===== config.mk =====
export PLATFORM = ihp-sg13g2
export DESIGN_NAME = arith_unit_sequencer_flat
export DESIGN_NICKNAME = d
export VERILOG_FILES = /design/src/rtl/arith_unit_sequencer_if.sv /design/src/rtl/arith_unit_sequencer.sv /design/src/flat_wrapper.sv
export SDC_FILE = /design/constraint.sdc
export NUM_CORES = 1
export LEC_CHECK = 0
export BUFFER_PORTS_ARGS = -buffer_cell sg13g2_buf_2
export CAP_MARGIN = 10
export CELL_PAD_IN_SITES_DETAIL_PLACEMENT = 0
export CELL_PAD_IN_SITES_GLOBAL_PLACEMENT = 1
export CORE_UTILIZATION = 40
export CTS_CLUSTER_DIAMETER = 50
export DETAILED_ROUTE_END_ITERATION = 16
export GPL_TIMING_DRIVEN = 0
export PLACE_DENSITY = 0.87
export REMOVE_ABC_BUFFERS = 1
export SYNTH_ARGS = -nofsm -noshare
export SYNTH_HDL_FRONTEND = slang
export SYNTH_SLANG_ARGS = --single-unit

===== constraint.sdc =====
create_clock -name clk -period 3.05 [get_ports clk]
set_input_delay 0.1525 -clock clk [delete_from_list [all_inputs] [get_ports clk]]
set_output_delay 0.1525 -clock clk [all_outputs]
set_load 0.05 [all_outputs]

===== src/rtl/arith_unit_sequencer_if.sv =====
// Bundle of command, unit-drive, response and statistics signals for arith_unit_sequencer.
// master is the requester/unit side, slave is the sequencer itself.
interface arith_unit_sequencer_if #(
  parameter int BITS  = 32,
  parameter int CNT_W = 16
);
  logic             cmd_valid;
  logic             cmd_ready;
  logic [BITS-1:0]  cmd_arg_a;
  logic [BITS-1:0]  cmd_arg_b;
  logic [1:0]       cmd_op;
  logic [BITS-1:0]  alu_arg_a;
  logic [BITS-1:0]  alu_arg_b;
  logic [1:0]       alu_op;
  logic [BITS-1:0]  alu_result;
  logic [3:0]       alu_status;
  logic             rsp_valid;
  logic             rsp_ready;
  logic [BITS-1:0]  rsp_result;
  logic [3:0]       rsp_status;
  logic [1:0]       rsp_op;
  logic             busy;
  logic             cnt_clear;
  logic [CNT_W-1:0] cnt_done;
  logic [CNT_W-1:0] cnt_err;

  modport master (
    output cmd_valid, cmd_arg_a, cmd_arg_b, cmd_op, alu_result, alu_status,
           rsp_ready, cnt_clear,
    input  cmd_ready, alu_arg_a, alu_arg_b, alu_op, rsp_valid, rsp_result,
           rsp_status, rsp_op, busy, cnt_done, cnt_err
  );

  modport slave (
    input  cmd_valid, cmd_arg_a, cmd_arg_b, cmd_op, alu_result, alu_status,
           rsp_ready, cnt_clear,
    output cmd_ready, alu_arg_a, alu_arg_b, alu_op, rsp_valid, rsp_result,
           rsp_status, rsp_op, busy, cnt_done, cnt_err
  );
endinterface


===== src/rtl/arith_unit_sequencer.sv =====
// Single-outstanding driver for the registered arithmetic unit: latch a command,
// wait the unit's fixed latency, capture result/status and hand them back.
module arith_unit_sequencer #(
  parameter int BITS    = 32,
  parameter int LATENCY = 1,
  parameter int CNT_W   = 16
) (
  input  logic                   clk,
  input  logic                   rst,
  arith_unit_sequencer_if.slave  bus
);

  localparam logic [1:0] S_IDLE = 2'd0;
  localparam logic [1:0] S_WAIT = 2'd1;
  localparam logic [1:0] S_RESP = 2'd2;
  localparam logic [3:0] LAT    = 4'(LATENCY);

  function automatic logic [CNT_W-1:0] sat_inc(input logic [CNT_W-1:0] c);
    if (c == {CNT_W{1'b1}}) return c;
    else                    return c + {{(CNT_W-1){1'b0}}, 1'b1};
  endfunction

  logic [1:0]       state_r;
  logic [1:0]       state_nx_s;
  logic [3:0]       lat_cnt_r;
  logic             cmd_ready_r;
  logic             busy_r;
  logic [BITS-1:0]  alu_arg_a_r;
  logic [BITS-1:0]  alu_arg_b_r;
  logic [1:0]       alu_op_r;
  logic             rsp_valid_r;
  logic [BITS-1:0]  rsp_result_r;
  logic [3:0]       rsp_status_r;
  logic [1:0]       rsp_op_r;
  logic [CNT_W-1:0] cnt_done_r;
  logic [CNT_W-1:0] cnt_err_r;
  logic             accept_s;
  logic             capture_s;
  logic             rsp_hs_s;

  // next-state decode and per-cycle event strobes
  always_comb begin
    state_nx_s = state_r;
    accept_s   = 1'b0;
    capture_s  = 1'b0;
    rsp_hs_s   = 1'b0;
    case (state_r)
      S_IDLE: begin
        if (bus.cmd_valid && cmd_ready_r) begin
          accept_s   = 1'b1;
          state_nx_s = S_WAIT;
        end else begin
          state_nx_s = S_IDLE;
        end
      end
      S_WAIT: begin
        if (lat_cnt_r == 4'd0) begin
          capture_s  = 1'b1;
          state_nx_s = S_RESP;
        end else begin
          state_nx_s = S_WAIT;
        end
      end
      S_RESP: begin
        if (rsp_valid_r && bus.rsp_ready) begin
          rsp_hs_s   = 1'b1;
          state_nx_s = S_IDLE;
        end else begin
          state_nx_s = S_RESP;
        end
      end
      default: state_nx_s = S_IDLE;
    endcase
  end

  // FSM state plus ready/busy registered from the next state, so both are 0 in reset
  always_ff @(posedge clk or posedge rst) begin
    if (rst) begin
      state_r     <= S_IDLE;
      cmd_ready_r <= 1'b0;
      busy_r      <= 1'b0;
    end else begin
      state_r     <= state_nx_s;
      cmd_ready_r <= (state_nx_s == S_IDLE);
      busy_r      <= (state_nx_s != S_IDLE);
    end
  end

  // command latch and latency countdown
  always_ff @(posedge clk or posedge rst) begin
    if (rst) begin
      alu_arg_a_r <= {BITS{1'b0}};
      alu_arg_b_r <= {BITS{1'b0}};
      alu_op_r    <= 2'd0;
      rsp_op_r    <= 2'd0;
      lat_cnt_r   <= 4'd0;
    end else if (accept_s) begin
      alu_arg_a_r <= bus.cmd_arg_a;
      alu_arg_b_r <= bus.cmd_arg_b;
      alu_op_r    <= bus.cmd_op;
      rsp_op_r    <= bus.cmd_op;
      lat_cnt_r   <= LAT;
    end else if (state_r == S_WAIT && lat_cnt_r != 4'd0) begin
      lat_cnt_r   <= lat_cnt_r - 4'd1;
    end
  end

  // response capture; result/status persist after the handshake
  always_ff @(posedge clk or posedge rst) begin
    if (rst) begin
      rsp_valid_r  <= 1'b0;
      rsp_result_r <= {BITS{1'b0}};
      rsp_status_r <= 4'd0;
    end else if (capture_s) begin
      rsp_valid_r  <= 1'b1;
      rsp_result_r <= bus.alu_result;
      rsp_status_r <= bus.alu_status;
    end else if (rsp_hs_s) begin
      rsp_valid_r  <= 1'b0;
    end
  end

  // saturating statistics; clear wins over a same-cycle increment
  always_ff @(posedge clk or posedge rst) begin
    if (rst) begin
      cnt_done_r <= {CNT_W{1'b0}};
      cnt_err_r  <= {CNT_W{1'b0}};
    end else if (bus.cnt_clear) begin
      cnt_done_r <= {CNT_W{1'b0}};
      cnt_err_r  <= {CNT_W{1'b0}};
    end else if (rsp_hs_s) begin
      cnt_done_r <= sat_inc(cnt_done_r);
      if (rsp_status_r[3]) cnt_err_r <= sat_inc(cnt_err_r);
    end
  end

  assign bus.cmd_ready  = cmd_ready_r;
  assign bus.busy       = busy_r;
  assign bus.alu_arg_a  = alu_arg_a_r;
  assign bus.alu_arg_b  = alu_arg_b_r;
  assign bus.alu_op     = alu_op_r;
  assign bus.rsp_valid  = rsp_valid_r;
  assign bus.rsp_result = rsp_result_r;
  assign bus.rsp_status = rsp_status_r;
  assign bus.rsp_op     = rsp_op_r;
  assign bus.cnt_done   = cnt_done_r;
  assign bus.cnt_err    = cnt_err_r;

endmodule


===== src/flat_wrapper.sv =====
// flat-port wrapper written by rule: the top's interface ports become plain ports
module arith_unit_sequencer_flat 
#(
  parameter int BITS    = 32,
  parameter int LATENCY = 1,
  parameter int CNT_W   = 16
)
  (clk, rst, bus_cmd_valid, bus_cmd_arg_a, bus_cmd_arg_b, bus_cmd_op, bus_alu_result, bus_alu_status, bus_rsp_ready, bus_cnt_clear, bus_cmd_ready, bus_alu_arg_a, bus_alu_arg_b, bus_alu_op, bus_rsp_valid, bus_rsp_result, bus_rsp_status, bus_rsp_op, bus_busy, bus_cnt_done, bus_cnt_err);
  arith_unit_sequencer_if #(.BITS(BITS), .CNT_W(CNT_W)) bus_i ();
  input  logic clk;
  input  logic rst;
  input wire logic [$bits(bus_i.cmd_valid)-1:0] bus_cmd_valid;
  input wire logic [$bits(bus_i.cmd_arg_a)-1:0] bus_cmd_arg_a;
  input wire logic [$bits(bus_i.cmd_arg_b)-1:0] bus_cmd_arg_b;
  input wire logic [$bits(bus_i.cmd_op)-1:0] bus_cmd_op;
  input wire logic [$bits(bus_i.alu_result)-1:0] bus_alu_result;
  input wire logic [$bits(bus_i.alu_status)-1:0] bus_alu_status;
  input wire logic [$bits(bus_i.rsp_ready)-1:0] bus_rsp_ready;
  input wire logic [$bits(bus_i.cnt_clear)-1:0] bus_cnt_clear;
  output wire logic [$bits(bus_i.cmd_ready)-1:0] bus_cmd_ready;
  output wire logic [$bits(bus_i.alu_arg_a)-1:0] bus_alu_arg_a;
  output wire logic [$bits(bus_i.alu_arg_b)-1:0] bus_alu_arg_b;
  output wire logic [$bits(bus_i.alu_op)-1:0] bus_alu_op;
  output wire logic [$bits(bus_i.rsp_valid)-1:0] bus_rsp_valid;
  output wire logic [$bits(bus_i.rsp_result)-1:0] bus_rsp_result;
  output wire logic [$bits(bus_i.rsp_status)-1:0] bus_rsp_status;
  output wire logic [$bits(bus_i.rsp_op)-1:0] bus_rsp_op;
  output wire logic [$bits(bus_i.busy)-1:0] bus_busy;
  output wire logic [$bits(bus_i.cnt_done)-1:0] bus_cnt_done;
  output wire logic [$bits(bus_i.cnt_err)-1:0] bus_cnt_err;
  assign bus_i.cmd_valid = bus_cmd_valid;
  assign bus_i.cmd_arg_a = bus_cmd_arg_a;
  assign bus_i.cmd_arg_b = bus_cmd_arg_b;
  assign bus_i.cmd_op = bus_cmd_op;
  assign bus_i.alu_result = bus_alu_result;
  assign bus_i.alu_status = bus_alu_status;
  assign bus_i.rsp_ready = bus_rsp_ready;
  assign bus_i.cnt_clear = bus_cnt_clear;
  assign bus_cmd_ready = bus_i.cmd_ready;
  assign bus_alu_arg_a = bus_i.alu_arg_a;
  assign bus_alu_arg_b = bus_i.alu_arg_b;
  assign bus_alu_op = bus_i.alu_op;
  assign bus_rsp_valid = bus_i.rsp_valid;
  assign bus_rsp_result = bus_i.rsp_result;
  assign bus_rsp_status = bus_i.rsp_status;
  assign bus_rsp_op = bus_i.rsp_op;
  assign bus_busy = bus_i.busy;
  assign bus_cnt_done = bus_i.cnt_done;
  assign bus_cnt_err = bus_i.cnt_err;
  arith_unit_sequencer #(.BITS(BITS), .LATENCY(LATENCY), .CNT_W(CNT_W)) u_core (.clk(clk), .rst(rst), .bus(bus_i));
endmodule

==> results by group, run 1 <==
Cells and area
  – Final nets: about 1,000
  – Fillers: roughly 1,200
  – Layout area overhead: 49.7%
  – Multi-input logic area: between 3000 and 4000 um^2
  – Final instance area: 16,700 um^2
  – Share of cells above drive strength 1: 33.1%
  – Antenna Cells: 0
  – Storage element area: between 7000 and 8000 um^2
  – Final core utilization: around three fifths

CTS
  – CTS hold repair buffers: about 100
  – CTS tree: done
  – Clock sink total: about 140
  – Post-CTS Resized: 0
  – H-tree levels: 5
  – Max Buffers Root-to-Sink: 3
  – Total CTS buffers: just under 50
  – CTS root buf: buf_8
  – Post-CTS setup repair buffer count: 0
  – Clk Latency, worst-skew pair: between 0.3 and 0.4 ns
  – Clock slew at reported path FFs: around 0.02 ns

Pwr
  – VDD IR-drop max: around 0.0041 V
  – Clock power frac: 25.5%
  – P_int: roughly 6.1 mW
  – Comb power frac: about a third
  – Power Density: approximately 530 nW/um^2
  – Total power: approximately 8.9 mW
  – Flop pwr share: a little over two fifths
  – Switching Power: ~2.8 mW
  – Sw Ratio: a little under a third
  – Lkg Pwr: 827 nW

Floorplanning
  – Initial Util: between 40% and 50%
  – Rows: 43
  – Die W: 202 um
  – N_taps: 0
  – Die area: a little over 40,000 um^2
  – Io pins: between 200 and 250
  – Die H: 202 um
  – Core ar.: between 20,000 and 30,000 um^2

Worst setup path
  – Reg2reg path depth: 7
  – WS Path Type: reg2reg
  – Critical path data arrival time: about 1.8 ns
  – CP Launch Type: flop
  – Critical Path RT: ~3.3 ns
  – Flop-to-flop setup slack: about 1.5 ns
  – End of the critical path: u_core.bus.rsp_result[24]$_DFFE_PP0P_
  – CP Max Fanout: 8
  – Worst R2R End: u_core.bus.rsp_result[24]$_DFFE_PP0P_
  – FF-to-FF Start: u_core.state_r[1]$_DFF_PP0_
  – Crit end category: flop
  – Crit path from: u_core.state_r[1]$_DFF_PP0_

Logic synthesis
  – Synthesis-stage register bit count: around 140
  – Mux cell area share after synthesis: a little under a fifth
  – Synth area leaders: dfrbpq_1 (63%), mux2_1 (19%), nor3_1 (1.8%)
  – Top post-synthesis cells by count: dfrbpq_1 (143), mux2_1 (115), nor2_1 (24)
  – Post-synth top area share: a little over three fifths
  – Yosys cell types: 29
  – Top-count cell post-synth: dfrbpq_1
  – Post-synthesis compound-gate area fraction: 2.87%
  – Synth Warn #: 1
  – Area share of and/or/nand/nor cells after synthesis: 11.8%
  – Post-synth top area cell: dfrbpq_1
  – Cell area after synthesis: approximately 11,000 um^2
  – Cells after Synth: 476
  – Post-synth top flop: dfrbpq_1
  – XOR/XNOR Fraction of Synth Area: 0%
  – Avg Cell Area, Syn: 23.5 um^2
  – Largest family of logic cells by synthesized area: multiplexers
  – Sequential area share after synthesis: 62.7%

Place
  – Cell Area, Placed: 13,500 um^2
  – I/O Buffers: about 250
  – GP Congestion: ~0.62
  – HPWL after DPL: between 20,000 and 25,000 um

Status
  – Status: complete, but fails checks
  – Failing checks: max-fanout violations

Timing
  – Clock Skew: around 0.0081 ns
  – Period utilization: between 50% and 60%
  – Setup violators final: 0
  – Fmax: 640 MHz
  – Max-fanout violation count: 1
  – Fin crit period: about 1.6 ns
  – Worst-Margin Slew: 0.369 ns
  – Final Hold Viols: 0
  – Pins Over Slew Limit: 0
  – RSZ-0062 raised after global routing: no
  – Setup TNS: 0 ns
  – Final hold slack: 0.0652 ns
  – Max transition margin: between 80% and 90%

Min path
  – Min-delay src: bus_cnt_clear
  – Min-Delay Path Class: in2reg

Route
  – Drt drc: 0
  – Antenna Nets Post-Route: 0
  – DR WL/cell: approximately 35 um
  – DRT Pass-1 Iters: 5
  – Detail-routed via count per cell: 5.84
  – Via count: roughly 5,300
  – Total wire length: 31,600 um
  – Iteration-0 DRC Markers: 300

Global routing
  – GRT overflow: 0
  – Initial antenna violation count: 0
  – Global-route wire length before repair: approximately 47,000 um
  – Gr usage total: between 10 and 15%
  – Vias in the first global route: about 5,700
  – Pin count of the biggest net entering global routing: 17

Run
  – # Max-Cap Violations: 0
-- power by group through the flow --
stage	clock network [mW]	logic, mW	registers [mW]
floorplan	0	0.817	4.92
global placement	0	2.80	3.78
detailed placement	0	2.65	3.79
CTS	2.27	2.75	3.78
global route	2.37	2.91	3.86
finish	2.26	2.80	3.81
-- metrics by stage --
stage | instances | worst slack (ns)
floorplan | 441 | 0.0585
finish | 910 | 1.49
global route | 910 | 1.31
detailed placement | 744 | 1.43
global placement | 686 | -0.590
CTS | 910 | 1.43
-- sequential cells by signal (all words and copies together) (netlist names) --
name	count
u_core.bus.rsp_result	32
u_core.bus.cmd_ready	1
u_core.bus.rsp_status	4
u_core.bus.alu_arg_b	32
u_core.bus.cnt_err	16
u_core.bus.rsp_valid	1
u_core.bus.busy	1
u_core.state_r	2
u_core.bus.cnt_done	16
u_core.lat_cnt_r	4
u_core.bus.alu_arg_a	32
u_core.bus.alu_op	2
-- routing by layer --
layer	track usage, %	up-vias	wire length [um]
Metal3	16.6	87	14600
Metal4	0.271	0	618
Metal2	25.3	2561	16400
Metal1	-	2663	-
Metal5	0	-	0
-- logic make-up (layout without fill, tap and decap cells) --
family	Yosys count	in the layout
mux	115	115
buf+inv	53	487
compound gates	32	32
simple gates	133	133
flops	143	143
-- worst max-delay path, stage by stage (launching register included) --
cell and delay [ns]:
dfrbpq_1 0.18, nand2b_2 0.14, or2_1 0.19, nor4_2 0.16, buf_1 0.20, buf_1 0.16, buf_1 0.22, mux2_1 0.21
-- worst min-delay path by stage --
stage | end | slack [ns] | cells after the start
global placement | u_core.bus.cnt_done[6]$_DFFE_PP0P_ | 0.30 | 2
CTS | u_core.lat_cnt_r[2]$_DFFE_PP0P_ | 0.05 | 3
finish | u_core.bus.cnt_err[0]$_DFFE_PP0P_ | 0.07 | 3
detailed placement | u_core.bus.alu_arg_b[4]$_DFFE_PP0P_ | 0.31 | 1
floorplan | u_core.bus.cnt_done[15]$_DFFE_PP0P_ | 0.21 | 1
global route | u_core.bus.cnt_err[0]$_DFFE_PP0P_ | 0.08 | 3
-- placed cells by master (no fill, tap or decap) --
cell type	count
a21o_1	1
a21oi_1	19
a221oi_1	5
and2_1	6
and3_1	4
and4_1	4
buf_1	58
buf_16	16
buf_2	245
buf_8	33
dfrbpq_1	143
dlygate4sd3_1	102
inv_1	33
mux2_1	115
nand2_1	4
nand2b_1	3
nand2b_2	1
nand3_1	14
nand3b_1	1
nand4_1	14
nor2_1	24
nor2b_1	17
nor3_1	22
nor3_2	3
nor4_1	9
nor4_2	3
o21ai_1	7
or2_1	1
or3_1	1
or4_1	2
-- final cells by class --
| class | count | share of cell area [%] |
|---|---|---|
| Clock buffer | 49 | 8.99 |
| Clock inverter | 15 | 0.488 |
| Inverter | 18 | 0.586 |
| Multi-Input combinational cell | 280 | 22.3 |
| Sequential cell | 143 | 41.9 |
| Timing Repair Buffer | 405 | 25.8 |
Note: power is estimated with default switching activity, not from simulation.
==> run 2: changes to the inputs <==
- ABC_AREA: not set -> 1
- CORE_UTILIZATION: 40 -> 36
- PLACE_DENSITY: 0.87 -> 0.84
- clock period: 3.05 -> 1.3 ns (I/O delays scaled with it)
==> run 2 against run 1 <==
  * The run ends with max-fanout violations, negative setup slack unresolved
  * Non-clock buffer count up 62
  * Die area up 7.7%
  * Combinational power up 130%
  * Critical path type unchanged
  * Critical endpoint is now u_core.bus.cnt_err[3]$_DFFE_PP0P_
  * Largest cell class unchanged
  * Largest power group unchanged
==> results by group, run 2 <==
Status
  – Status: complete, but fails checks (unchanged)
  – Failing checks: max-fanout violations, negative setup slack (was max-fanout violations)

Place
  – Worst slack, placed: -1.03 ns (was 1.43 ns)
  – HPWL after DPL: 19,200 um (was 21,000 um)
  – I/O Buffers: 245 (unchanged)
  – GP Congestion: 0.574 (was 0.624)
  – Cell Area, Placed: 13,400 um^2 (was 13,500 um^2)

Min path
  – Hold Path Depth: 5 (was 3)
  – Min-Delay Path Class: in2reg (unchanged)
  – Hold Crit Endpoint: u_core.bus.cnt_done[15]$_DFFE_PP0P_ (was u_core.bus.cnt_err[0]$_DFFE_PP0P_)
  – Min-delay src: bus_rsp_ready (was bus_cnt_clear)

Cells and area
  – Layout area overhead: 58.7% (was 49.7%)
  – Final nets: 1,103 (was 1,004)
  – Final instance area: 17,400 um^2 (was 16,700 um^2)
  – Most common cell after layout, fill and taps aside: buf_2 (unchanged)
  – Antenna Cells: 0 (unchanged)
  – Share of cells above drive strength 1: 36.4% (was 33.1%)
  – Final core utilization: 58.9% (was 61.8%)
  – Most frequent cells in the layout: buf_2 (254), dfrbpq_1 (135), dlygate4sd3_1 (104) (was buf_2 (245), dfrbpq_1 (143), mux2_1 (115))

Pwr
  – Sw Ratio: 30.4% (was 31.3%)
  – Flop pwr share: 42.9% (about the same)
  – P_int: 14.4 mW (was 6.09 mW)
  – Power Density: 1190 nW/um^2 (was 530 nW/um^2)
  – Comb power frac: 31.6% (about the same)
  – Switching Power: 6.30 mW (was 2.77 mW)
  – VDD IR-drop max: 0.0213 V (was 0.00407 V)
  – Lkg Pwr: 944 nW (was 827 nW)
  – Clock power frac: 25.5% (about the same)

Worst setup path
  – Crit end category: flop (unchanged)
  – FF-to-FF Start: u_core.bus.cnt_err[2]$_DFFE_PP0P_ (was u_core.state_r[1]$_DFF_PP0_)
  – Crit path from: u_core.bus.cnt_err[2]$_DFFE_PP0P_ (was u_core.state_r[1]$_DFF_PP0_)
  – Worst R2R End: u_core.bus.cnt_err[3]$_DFFE_PP0P_ (was u_core.bus.rsp_result[24]$_DFFE_PP0P_)
  – CP Launch Type: flop (unchanged)
  – Reg2reg path depth: 14 (was 7)
  – Critical Path RT: 1.55 ns (was 3.30 ns)
  – WS Path Type: reg2reg (unchanged)
  – Critical path data arrival time: 1.89 ns (was 1.81 ns)
  – CP Max Fanout: 8 (unchanged)
  – Flop-to-flop setup slack: -0.35 ns (was 1.49 ns)

Route
  – Total wire length: 29,200 um (was 31,600 um)
  – DR WL/cell: 28.9 um (was 34.7 um)
  – Antenna Nets Post-Route: 0 (unchanged)
  – Drt drc: 0 (unchanged)
  – Iteration-0 DRC Markers: 258 (was 300)
  – Via count: 5,407 (was 5,311)
  – DRT Pass-1 Iters: 4 (was 5)
  – Detail-routed via count per cell: 5.36 (was 5.84)

Floorplanning
  – Initial Util: 37.1% (was 41.3%)
  – Die H: 210 um (was 202 um)
  – Die W: 210 um (was 202 um)
  – Die area: 44,000 um^2 (was 40,900 um^2)
  – Core ar.: 29,600 um^2 (was 27,100 um^2)
  – N_taps: 0 (unchanged)
  – Io pins: 246 (unchanged)
  – Rows: 45 (was 43)

CTS
  – Clock sink total: 143 (unchanged)
  – H-tree levels: 5 (unchanged)
  – Clk Latency, worst-skew pair: 0.37 ns (about the same)
  – Clock slew at reported path FFs: 0.03 ns (was 0.02 ns)
  – CTS root buf: buf_8 (unchanged)
  – Total CTS buffers: 49 (unchanged)
  – CTS tree: done (unchanged)
  – Max Buffers Root-to-Sink: 3 (unchanged)

Global routing
  – GRT overflow: 0 (unchanged)
  – Pin count of the biggest net entering global routing: 17 (unchanged)
  – Global-route wire length before repair: 43,700 um (was 47,400 um)
  – Initial antenna violation count: 0 (unchanged)
  – Vias in the first global route: 5,814 (was 5,727)
  – Gr usage total: 8.70% (was 10.3%)

Logic synthesis
  – Synthesis-stage register bit count: 143 (unchanged)
  – Post-synth top area cell: dfrbpq_1 (unchanged)
  – Post-synth top area share: 63.7% (was 62.7%)
  – Synth area leaders: dfrbpq_1 (64%), mux2_1 (17%), nand2_1 (4.3%) (was dfrbpq_1 (63%), mux2_1 (19%), nor3_1 (1.8%))
  – Cell area after synthesis: 11,000 um^2 (was 11,200 um^2)
  – Avg Cell Area, Syn: 21.9 um^2 (was 23.5 um^2)
  – Post-synth top flop: dfrbpq_1 (unchanged)
  – Top post-synthesis cells by count: dfrbpq_1 (143), mux2_1 (102), nand2_1 (65) (was dfrbpq_1 (143), mux2_1 (115), nor2_1 (24))
  – Cells after Synth: 502 (was 476)
  – Synth Warn #: 1 (unchanged)
  – Top-count cell post-synth: dfrbpq_1 (unchanged)
  – Yosys cell types: 26 (was 29)
  – Sequential area share after synthesis: 63.7% (was 62.7%)

Timing
  – Max transition margin: 89.6% (was 85.3%)
  – Final Hold Viols: 0 (unchanged)
  – Pins Over Slew Limit: 0 (unchanged)
  – Fmax: 608 MHz (was 640 MHz)
  – Clock Skew: 0.00431 ns (was 0.00814 ns)
  – Setup violators final: 32 (was 0)
  – Setup TNS: -9.18 ns (was 0 ns)
  – Final hold slack: 0.0653 ns (was 0.0652 ns)
  – RSZ-0062 raised after global routing: yes (was no)
  – Final WS setup: -0.345 ns (was 1.49 ns)
  – Worst-Margin Slew: 0.260 ns (was 0.369 ns)
  – Period utilization: 127% (was 51.2%)
  – Max-fanout violation count: 1 (unchanged)
  – Fin crit period: 1.65 ns (was 1.56 ns)

Run
  – # Max-Cap Violations: 0 (unchanged)
run 2: cell types whose count changed in the layout (fill, tap and decap cells not counted), moves of 11 or more:
| cell | change |
|---|---|
| nor3_1 | -12 |
| buf_1 | +36 |
| nand2_1 | +47 |
| a21oi_1 | -11 |
| nand3_1 | +17 |
| nand2_2 | +20 |
| mux2_1 | -13 |
| nor2b_1 | -13 |
| inv_1 | +14 |
run 2: per-stage QoR:
stage               instances  power, mW
finish                   1009       20.7
global placement          723       15.4
global route             1009       21.4
CTS                      1015       20.7
floorplan                 478       13.5
detailed placement        780       15.1
run 2: final cells by class:
| class | instances | area (um^2) |
|---|---|---|
| clock buffers | 49 | 1500 |
| clock inverters | 15 | 81.6 |
| fillers | 1400 | 12200 |
| inverters | 38 | 221 |
| multi-input cells | 297 | 3660 |
| flip-flops and latches | 143 | 7020 |
| repair buffers | 467 | 4960 |
run 2: power groups by stage:
stage	registers [mW]	logic (mW)	clock network, mW
floorplan	11.6	1.89	0
global placement	8.90	6.46	0
detailed placement	8.89	6.25	0
CTS	8.87	6.52	5.35
global route	9.02	6.84	5.57
finish	8.89	6.56	5.29
run 2: cell families after synthesis:
| family | Yosys count | synth area share [%] |
|---|---|---|
| flip-flops | 143 | 63.7 |
| multiplexers | 102 | 16.8 |
| XOR/XNOR | 4 | 0.528 |
| buffers and inverters | 62 | 3.90 |
| AND/OR/NAND/NOR | 168 | 13.1 |
| AO/OA/AOI/OAI | 23 | 1.93 |
run 2: critical path, cell delays in order, from the launching register on:
cell and delay [ns]:
dfrbpq_2 0.19, inv_1 0.05, nor3_2 0.11, nand4_1 0.19
nor3_2 0.13, nand4_1 0.13, buf_2 0.11, nor3_2 0.09
nand3_1 0.12, buf_4 0.11, nand2_2 0.05, buf_8 0.09
nand2_2 0.06, nand2_1 0.05, nand2_1 0.04
run 2: what timing repair did:
item                       CTS  global route
resized for setup           42            36
pin swaps                   16            17
setup buffers               74            11
setup endpoints to repair   80            69
hold endpoints to repair   104             0
hold buffers               104             0
run 2: worst max-delay path by stage:
stage               cells after the start                                    to  slack, ns
finish                                 14     u_core.bus.cnt_err[3]$_DFFE_PP0P_      -0.35
global route                           14     u_core.bus.cnt_err[3]$_DFFE_PP0P_      -0.45
CTS                                    13    u_core.bus.cnt_done[8]$_DFFE_PP0P_      -0.45
detailed placement                     13   u_core.bus.cnt_done[11]$_DFFE_PP0P_      -1.03
global placement                        2  u_core.bus.rsp_result[6]$_DFFE_PP0P_      -2.52
floorplan                               3   u_core.bus.alu_arg_a[0]$_DFFE_PP0P_      -1.71
run 2: layer usage:
metal / GRT usage, % / vias up / routed length, um
Metal3: 13.4 / 91 / 12600
Metal4: 0.270 / 0 / 719
Metal1: - / 2810 / -
Metal2: 22.1 / 2506 / 15900
Metal5: 0 / - / 0
